--- src/rtl/scan_chain_ctrl_pkg.sv ---
// Shared definitions for the scan-chain test initiator: FSM state encoding.
package scan_chain_ctrl_pkg;

    localparam int ST_W = 3;

    typedef enum logic [ST_W-1:0] {
        ST_IDLE    = 3'd0,
        ST_LOAD    = 3'd1,
        ST_CAPTURE = 3'd2,
        ST_UNLOAD  = 3'd3,
        ST_DONE    = 3'd4
    } state_t;

endpackage

--- src/rtl/scan_bit_counter.sv ---
// Bit counter shared by the LOAD and UNLOAD phases; flags the last chain position.
module scan_bit_counter #(
    parameter int CHAIN_LEN = 4,
    parameter int CNT_W     = 3
) (
    input  logic             clk,
    input  logic             r,
    input  logic             clr,
    input  logic             en,
    output logic [CNT_W-1:0] count,
    output logic             last
);

    logic [CNT_W-1:0] count_reg;

    // Clear wins over enable so the final shift cycle wraps straight back to 0.
    always_ff @(posedge clk or negedge r) begin
        if (!r) begin
            count_reg <= '0;
        end else if (clr) begin
            count_reg <= '0;
        end else if (en) begin
            count_reg <= count_reg + CNT_W'(1);
        end
    end

    assign count = count_reg;
    assign last  = (count_reg == CNT_W'(CHAIN_LEN - 1));

endmodule

--- src/rtl/scan_chain_ctrl.sv ---
// Scan-test initiator: shifts a pattern into the chain, captures once, shifts
// the response out through so and flags a mismatch against the expected vector.
module scan_chain_ctrl
    import scan_chain_ctrl_pkg::*;
#(
    parameter int CHAIN_LEN = 4,
    parameter int CNT_W     = 3
) (
    input  logic                 clk,
    input  logic                 r,
    input  logic                 start,
    input  logic [CHAIN_LEN-1:0] pattern,
    input  logic [CHAIN_LEN-1:0] expected,
    input  logic                 so,
    output logic                 se,
    output logic                 si,
    output logic                 busy,
    output logic                 done,
    output logic [CHAIN_LEN-1:0] response,
    output logic                 fail
);

    state_t               state_reg;
    logic [CHAIN_LEN-1:0] pattern_reg;
    logic [CHAIN_LEN-1:0] expected_reg;
    logic [CHAIN_LEN-1:0] resp_reg;
    logic [CHAIN_LEN-1:0] resp_next;
    logic                 se_reg;
    logic                 si_reg;
    logic                 busy_reg;
    logic                 done_reg;
    logic                 fail_reg;

    logic [CNT_W-1:0]     cnt;
    logic [CNT_W-1:0]     cnt_inc;
    logic                 cnt_last;
    logic                 cnt_clr;
    logic                 cnt_en;
    logic [CHAIN_LEN-1:0] si_sel;
    logic                 si_next;

    assign cnt_en  = (state_reg == ST_LOAD) || (state_reg == ST_UNLOAD);
    assign cnt_clr = (state_reg == ST_IDLE) || (cnt_en && cnt_last);

    scan_bit_counter #(
        .CHAIN_LEN (CHAIN_LEN),
        .CNT_W     (CNT_W)
    ) u_bit_counter (
        .clk   (clk),
        .r     (r),
        .clr   (cnt_clr),
        .en    (cnt_en),
        .count (cnt),
        .last  (cnt_last)
    );

    // si is registered, so the mux looks one bit ahead: the bit for the next LOAD cycle.
    assign cnt_inc = cnt + CNT_W'(1);

    genvar gi;
    generate
        for (gi = 0; gi < CHAIN_LEN; gi++) begin : g_si_sel
            assign si_sel[gi] = (cnt_inc == CNT_W'(gi)) && pattern_reg[CHAIN_LEN-1-gi];
        end
    endgenerate

    assign si_next   = |si_sel;
    assign resp_next = {resp_reg[CHAIN_LEN-2:0], so};

    always_ff @(posedge clk or negedge r) begin
        if (!r) begin
            state_reg    <= ST_IDLE;
            pattern_reg  <= '0;
            expected_reg <= '0;
            resp_reg     <= '0;
            se_reg       <= 1'b0;
            si_reg       <= 1'b0;
            busy_reg     <= 1'b0;
            done_reg     <= 1'b0;
            fail_reg     <= 1'b0;
        end else begin
            case (state_reg)
                ST_IDLE: begin
                    se_reg <= 1'b0;
                    si_reg <= 1'b0;
                    if (start) begin
                        pattern_reg  <= pattern;
                        expected_reg <= expected;
                        se_reg       <= 1'b1;
                        si_reg       <= pattern[CHAIN_LEN-1];
                        busy_reg     <= 1'b1;
                        state_reg    <= ST_LOAD;
                    end
                end
                ST_LOAD: begin
                    if (cnt_last) begin
                        se_reg    <= 1'b0;
                        si_reg    <= 1'b0;
                        state_reg <= ST_CAPTURE;
                    end else begin
                        si_reg <= si_next;
                    end
                end
                ST_CAPTURE: begin
                    se_reg    <= 1'b1;
                    si_reg    <= 1'b0;
                    state_reg <= ST_UNLOAD;
                end
                ST_UNLOAD: begin
                    // so is sampled on the same edge that shifts the chain.
                    resp_reg <= resp_next;
                    if (cnt_last) begin
                        se_reg    <= 1'b0;
                        done_reg  <= 1'b1;
                        fail_reg  <= (resp_next != expected_reg);
                        state_reg <= ST_DONE;
                    end
                end
                ST_DONE: begin
                    done_reg  <= 1'b0;
                    busy_reg  <= 1'b0;
                    state_reg <= ST_IDLE;
                end
                default: begin
                    se_reg    <= 1'b0;
                    si_reg    <= 1'b0;
                    busy_reg  <= 1'b0;
                    done_reg  <= 1'b0;
                    state_reg <= ST_IDLE;
                end
            endcase
        end
    end

    assign se       = se_reg;
    assign si       = si_reg;
    assign busy     = busy_reg;
    assign done     = done_reg;
    assign response = resp_reg;
    assign fail     = fail_reg;

endmodule

--- config.mk ---
export PLATFORM = ihp-sg13g2
export DESIGN_NAME = scan_chain_ctrl
export DESIGN_NICKNAME = d
export VERILOG_FILES = /design/src/rtl/scan_chain_ctrl_pkg.sv /design/src/rtl/scan_bit_counter.sv /design/src/rtl/scan_chain_ctrl.sv
export SDC_FILE = /design/constraint.sdc
export NUM_CORES = 1
export LEC_CHECK = 0
export ABC_AREA = 1
export BUFFER_PORTS_ARGS = -buffer_cell sg13g2_buf_2
export CORE_MARGIN = 20
export CORE_UTILIZATION = 50
export DETAILED_ROUTE_END_ITERATION = 12
export PLACE_DENSITY = 0.76
export SYNTH_ARGS = -nofsm -noshare
export SYNTH_HDL_FRONTEND = slang
export SYNTH_SLANG_ARGS = --single-unit
export TNS_END_PERCENT = 5
--- constraint.sdc ---
create_clock -name clk -period 2.1 [get_ports clk]
set_input_delay 0.315 -clock clk [delete_from_list [all_inputs] [get_ports clk]]
set_output_delay 0.315 -clock clk [all_outputs]
set_load 0.1 [all_outputs]
## Word-level counts from Yosys, hierarchy flattened

Index checks and enable logic that the tools add are counted.
Widths: inputs -> output; s select.

- Output and inout bits: 9
- Bits of input ports: 12
- Bits in registers: 23

- Equality and inequality tests: 13
- Reductions and logical operators: 21
- Bitwise logic cells: 3
- $add $sub $neg: 1
- Mux-type cells: 16

Operators by type and width:

| kind | number |
|---|---|
| $eq 3x2->1 const B | 5 |
| $mux 3 | 5 |
| $pmux 3 s4 | 1 |
| $reduce_and 2->1 | 5 |
| $eq 3x1->1 const B | 2 |
| $logic_not 3->1 | 2 |
| $mux 1 | 6 |
| $ne 2x2->1 const B | 3 |
| $reduce_or 3->1 | 2 |
| $logic_and 1x1->1 | 5 |
| $ne 4x4->1 | 1 |
| $pmux 1 s2 | 2 |
| $pmux 1 s4 | 1 |
| $reduce_or 2->1 | 2 |
| $reduce_or 4->1 | 1 |
| $add 3x1->3 const B | 1 |
| $eq 3x3->1 const B | 1 |
| $not 1->1 | 3 |
| $pmux 1 s3 | 1 |
| $reduce_and 3->1 | 1 |
| $logic_or 1x1->1 | 2 |
| $ne 2x1->1 const B | 1 |
| $reduce_bool 2->1 | 1 |

## Longest topological paths before layout

Gate-level depths: netlist (run 1).

- Depth in word-level cells: 6
- Gate-level depth with buffers: 7
- Mapped depth without buffers: 7

## Hierarchy

A second synthesis (run 1) with hierarchy kept.

- Cells, all modules: 112
- Area total of the unflattened synthesis: 1963.2 µm²

Modules (own cells, without submodules):

| module | sequential area each (µm²) | cells each | area an instance (µm²) | instances |
|---|---|---|---|---|
| scan_chain_ctrl | 979.8 | 93 | 1689.2 | 1 |
| scan_bit_counter | 147.0 | 19 | 274.0 | 1 |

## Least setup slack after synthesis (run 1)

OpenSTA, ideal clock, no wires.

- Kind: register to register
- Start point: register resp_reg[0], in the netlist response[0]
- End point: register fail_reg, in the netlist fail
- Clock period less this slack: 0.974 ns
- Slack: 1.126 ns
- Setup time: 0.121 ns
- Data arrival time: 0.853 ns
- Cell stages (with the launch flop): 5
- Cell sequence: dfrbpq_1 -> xnor2_1 -> nand2_1 -> nor3_1 -> nor2_1

- Cells in the longest elaborated chain, start to end: 1

Ends and longest elaborated chain:

| item | line | text |
|---|---|---|
| start, declared | scan_chain_ctrl.sv:26 | `logic [CHAIN_LEN-1:0] resp_reg;` |
| start signal, assigned | scan_chain_ctrl.sv:111 | `resp_reg <= resp_next;` |
| $ne 4x4->1 | scan_chain_ctrl.sv:115 | `fail_reg <= (resp_next != expected_reg);` |
| end signal, assigned | scan_chain_ctrl.sv:115 |  |
| end, declared | scan_chain_ctrl.sv:32 | `logic fail_reg;` |

No other way between the ends.
A chain may end at the register's enable or synchronous reset.

## Worst setup path in the final report (run 1)

- Start point: register state_reg[2]
- End point: register pattern_reg[1]

- Cells in the longest elaborated chain, start to end: 2

Ends and longest elaborated chain:

| item | line | text |
|---|---|---|
| start, declared | scan_chain_ctrl.sv:23 | `state_t state_reg;` |
| start signal, assigned | scan_chain_ctrl.sv:72 | `state_reg <= ST_IDLE;` |
| start signal, assigned | scan_chain_ctrl.sv:92 | `state_reg <= ST_LOAD;` |
| start signal, assigned | scan_chain_ctrl.sv:99 | `state_reg <= ST_CAPTURE;` |
| $logic_not 3->1 | scan_chain_ctrl.sv:82 | `case (state_reg)` |
| $reduce_and 2->1 (no line) | - |  |
| end signal, assigned | scan_chain_ctrl.sv:87 | `pattern_reg <= pattern;` |
| end, declared | scan_chain_ctrl.sv:24 | `logic [CHAIN_LEN-1:0] pattern_reg;` |

No other way between the ends.

==> results of run 1 <==
## routing by layer
metal	share of wire (%)	vias to the layer above	routed length, µm	track usage, %
Metal1	-	412	-	-
Metal2	53	303	1508	9.752
Metal3	46	6	1292	6.977
Metal4	1.1	0	32	0
Metal5	0	-	0	0
## stage by stage
stage	instance area (µm²)	hold slack [ns]	std cells	util (%)
global route	2179	0.2686	135	62.07
detailed placement	2128	0.2810	129	60.62
floorplan	1941	0.2797	106	-
CTS	2179	0.2839	135	62.07
global placement	2128	0.2769	129	60.62
finish	2179	0.2933	135	62.07
## path summary, 6_finish.rpt
path | start | to | slack [ns]
worst max-delay path | state_reg[2] | pattern_reg[1] | 1.03
worst min-delay path | r | expected_reg[2] | 0.29
worst max register to register | state_reg[2] | pattern_reg[1] | 1.03
worst min register to register | response[3] | response[3] | 0.29
max in group asynchronous | r | u_bit_counter.count[2] | 1.29
min in group clk | response[3] | response[3] | 0.29
## kinds of logic (layout without fill, tap and decap cells)
kind of cell | Yosys count | after routing | share of synthesized area (%)
xor+xnor | 4 | 4 | 2.991
simple gates | 49 | 49 | 20.84
buf+inv | 12 | 41 | 4.860
compound gates | 9 | 9 | 4.206
flops | 23 | 23 | 58.04
mux | 9 | 9 | 9.065
## layout make-up
cell class	instances	area share, %
Multi-Input combinational cell	71	33.06
Clock inverter	1	0.2498
Clock buffer	5	2.082
Sequential cell	23	51.71
Inverter	11	3.247
Timing Repair Buffer	24	9.659
## power groups by stage
stage | sequential [µW] | clock [µW] | combinational, µW
4_1_cts | 944 | 141 | 720
3_5_place_dp | 956 | 0 | 717
5_1_grt | 957 | 156 | 779
2_1_floorplan | 1190 | 0 | 346
6_report | 943 | 134 | 716
3_3_place_gp | 954 | 0 | 707
## synthesized netlist by cell type (all sizes together)
cell,instances
mux2,9
nand3,4
nand2b,1
inv,11
nor3,1
buf,1
nand2,25
o21ai,6
nor2,15
nor2b,3
xnor2,4
dfrbpq,23
a21oi,3
==> metrics.yaml, run 1 <==
clock_network:
  clockBufferDepth: 2
  clock_sinks: 23
  cts-root-buf: "buf_2"
  cts_setup_buffers: 0
  clock_latency_ns: 0.19
  cts_tree: "built"
  cts_resized: 0
  path_clk_slew_ns: 0.07
  htree_levels: 2
  numCtsBuffers: 5
  hold_buffers: 0
synth:
  synth_area_leaders: "dfrbpq_1 (58%), nand2_1 (8.2%), mux2_2 (7.2%)"
  synth_area_um2: 1941
  synthCells: 106
  synth_seq_area_share_pct: 58.04
  synth.avg_cell_area_um2: 18.32
  yosysTopAreaCellShare_pct: 58.04
  yosys.area.top_type: "dfrbpq_1"
  synth_warnings: 1
  synth-seq-cells: 23
  ys_types: 19
  syn-num-nets: 118
timing:
  setup_viol: 0
  slew_headroom_pct: 91.13
  hold_violations: 0
  finalSetupTns_ns: 0
  post-route-period-util_pct: 50.96
  finalCriticalPeriod_ns: 1.070
  slew_violations: 0
  skew_ns: 0.008867
  drv_fanout: 0
  worst_pin_slew_ns: 0.2224
  fin_ws_ns: 1.030
  rsz0062_at_grt: "false"
  fmax_mhz: 934.4
floorplanning:
  die_h_um: 102.3
  pin_count: 21
  tapCellCount: 0
  start_util_pct: 55.30
  dieArea_um2: 10470
  core_um2: 3511
  rows: 15
  dieWidth_um: 102.3
route:
  drt-wirelength-per-cell_um: 20.99
  viasPerCell: 5.341
  ant_nets: 0
  drtPass1Iterations: 4
  drt_iter0_markers: 18
  drcViolationCount: 0
  drt-total-wl_um: 2833
  vias: 721
power_and_ir_drop:
  p_sw_share_pct: 35.92
  p_comb_share_pct: 39.9
  leakage_uw: 0.09832
  clkPwrFrac_pct: 7.5
  power_uw: 1793
  power_switching_uw: 644.2
  power_frac_seq_pct: 52.6
  irDropWorstVdd_uv: 5540
  intPower_uw: 1149
  powerDensity_nw_per_um2: 823.0
grt:
  grt_pass1_wl_um: 4665
  antenna_found_initial: 0
  overflow: 0
  grt_pass1_vias: 795
  grt_max_degree: 9
  grtUsageTotal_pct: 4.097
setup_path:
  crit_cells: 5
  cp-end-kind: "flip-flop"
  start_kind: "flip-flop"
  crit_slowest_cell: "dfrbpq_1"
  critical-path-top-delay-family: "simple AND/OR/NAND/NOR gates"
  crit_type: "reg2reg"
  crit_buf_inv: 1
  critPathMaxStageDelay_ns: 0.23
  path_cells: "nor2_2 > nand2_2 > nor2b_2 > buf_1 > mux2_2"
  required_ns: 2.17
  cp_max_fo: 8
  rr_worst_depth: 5
  cp.arrival_ns: 1.14
placed_design:
  gp_congestion: 0.4933
  dpl_worst_slack_ns: 1.025
  hpwlAfterDp_um: 2291
  io_buffers: 20
final_layout:
  drive_gt1_share_pct: 33.33
  layout_common_cells: "buf_2 (25), dfrbpq_1 (23), nand2_1 (22)"
  regArea_um2: 1127
  final_common_cell: "buf_2"
  area_growth_pct: 12.24
  multiInputGateArea_um2: 720.3
  fin_nets: 148
  n_antenna_cell: 0
  nFillCells: 170
flow_run:
  drv_cap: 0
status:
  status: "completed"
worst_hold_path:
  hp-class: "in2async"
No activity file was read; power rests on OpenSTA's default activity.
==> inputs of run 2 (changes only) <==
==> constraint.sdc (replaced) <==
create_clock -name clk -period 1 [get_ports clk]
set_input_delay 0.15 -clock clk [delete_from_list [all_inputs] [get_ports clk]]
set_output_delay 0.15 -clock clk [all_outputs]
set_load 0.1 [all_outputs]
==> run 2 against run 1 <==
Critical path depth is the same. Highest routed layer unchanged. Register-to-register slack got worse by 0.95 ns. Total power grew 110%. Non-clock buffer count grew 4. Sequential share of layout area fell by 1.1 points. Critical path type unchanged. Die area unchanged.
==> metrics.yaml, run 2 (same netlist as run 1, synthesis figures left out) <==
timing:
  rsz0062_at_grt: "false"  # unchanged
  fmax_mhz: 1090  # was 934.4 MHz
  finalCriticalPeriod_ns: 0.9178  # was 1.070 ns
  post-route-period-util_pct: 91.78  # was 50.96%
  slew_violations: 0  # unchanged
  worst_pin_slew_ns: 0.2419  # was 0.2224 ns
  finalSetupTns_ns: 0  # unchanged
  skew_ns: 0.008067  # was 0.008867 ns
  drv_fanout: 0  # unchanged
  slew_headroom_pct: 90.35  # was 91.13%
  hold_violations: 0  # unchanged
  setup_viol: 0  # unchanged
clock_network:
  clock_latency_ns: 0.20  # was 0.19 ns
  cts-root-buf: "buf_2"  # unchanged
  htree_levels: 2  # unchanged
  hold_buffers: 0  # unchanged
  path_clk_slew_ns: 0.07  # about the same
  clock_sinks: 23  # unchanged
  cts_tree: "built"  # unchanged
  numCtsBuffers: 5  # unchanged
  clockBufferDepth: 2  # unchanged
final_layout:
  stdcell_area_um2: 2224  # was 2179 µm²
  area_growth_pct: 14.58  # was 12.24%
  layout_common_cells: "buf_2 (25), dfrbpq_1 (23), nand2_1 (22)"  # unchanged
  n_antenna_cell: 0  # unchanged
  drive_gt1_share_pct: 33.09  # was 33.33%
  stdcell_count: 139  # was 135
  final_common_cell: "buf_2"  # unchanged
  fin_nets: 152  # was 148
setup_path:
  cp.arrival_ns: 1.01  # was 1.14 ns
  required_ns: 1.09  # was 2.17 ns
  cp_max_fo: 5  # was 8
  crit_type: "reg2reg"  # unchanged
  start_kind: "flip-flop"  # unchanged
  cp-end-kind: "flip-flop"  # unchanged
route:
  drt-total-wl_um: 3138  # was 2833 µm
  ant_nets: 0  # unchanged
  drt-wirelength-per-cell_um: 22.58  # was 20.99 µm
  viasPerCell: 5.583  # was 5.341
  drcViolationCount: 0  # unchanged
  drt_iter0_markers: 64  # was 18
  drtPass1Iterations: 4  # unchanged
  vias: 776  # was 721
floorplanning:
  rows: 15  # unchanged
  die_h_um: 102.3  # unchanged
  dieWidth_um: 102.3  # unchanged
  pin_count: 21  # unchanged
  tapCellCount: 0  # unchanged
  dieArea_um2: 10470  # unchanged
  start_util_pct: 55.30  # unchanged
  core_um2: 3511  # unchanged
grt:
  grt_pass1_vias: 804  # was 795
  overflow: 0  # unchanged
  grt_pass1_wl_um: 5212  # was 4665 µm
  grt_max_degree: 9  # unchanged
  antenna_found_initial: 0  # unchanged
  grtUsageTotal_pct: 4.639  # was 4.097%
flow_run:
  drv_cap: 0  # unchanged
placed_design:
  dpl_cell_area_um2: 2152  # was 2128 µm²
  hpwlAfterDp_um: 2475  # was 2291 µm
  io_buffers: 20  # unchanged
  post-place-cells: 130  # was 129
  gp_congestion: 0.4909  # was 0.4933
power_and_ir_drop:
  power_uw: 3826  # was 1793 µW
  irDropWorstVdd_uv: 11680  # was 5540 µV
  powerDensity_nw_per_um2: 1720  # was 823.0 nW/µm²
  leakage_uw: 0.09191  # was 0.09832 µW
status:
  status: "completed"  # unchanged
worst_hold_path:
  hp-class: "in2reg"  # was in2async
## run 2: path summary, 6_finish.rpt
kind | startpoint | slack, ns | to | cells past startpoint
min in group asynchronous | r | 0.14 | expected_reg[1] | 1
min | pattern[3] | 0.13 | pattern_reg[3] | 3
max | state_reg[2] | 0.08 | fail | 5
max in group asynchronous | r | 0.55 | state_reg[0] | 2
max reg2reg | state_reg[2] | 0.08 | fail | 5
min reg2reg | se | 0.31 | se | 2
## run 2: area by class of cell
cell class	instances	area (µm²)
sequential	23	1127
clock buffer	5	45.36
inverter	11	70.76
timing repair buffer	28	255.8
clock inverter	1	5.443
fill	185	1286
multi-input combinational	71	720.3
## run 2: repair_timing
| item | in CTS | in global routing |
|---|---|---|
| resized for setup | 0 | 0 |
| setup buffers | 0 | 3 |
| setup endpoints to repair | 0 | 2 |
## run 2: critical path, cell delays in order, from the launching register on
cell and delay (ns):
dfrbpq_1 0.22, buf_1 0.10, nor2_2 0.13, nand3_1 0.20
nor3_1 0.12, nor2_1 0.05
## run 2: layer usage
layer / track usage, % / routed length, µm
Metal5: 0 / 0
Metal4: 0 / 73
Metal3: 7.456 / 1467
Metal2: 11.64 / 1597
## run 2: power breakdown
| group | switching (µW) | internal [µW] |
|---|---|---|
| logic | 1020 | 540 |
| registers | 181 | 1800 |
| clock network | 187 | 103 |
| total | 1380 | 2440 |
## run 2: metrics by stage
step / hold WS (ns) / worst slack (ns) / util [%]
2_1_floorplan: 0.2470 / 0.02644 / -
3_3_place_gp: 0.2760 / 0.09159 / 61.29
3_5_place_dp: 0.2844 / 0.06833 / 61.29
4_1_cts: 0.1229 / 0.05191 / 62.74
5_1_grt: 0.1148 / 0.03017 / 63.36
6_report: 0.1338 / 0.08221 / 63.36
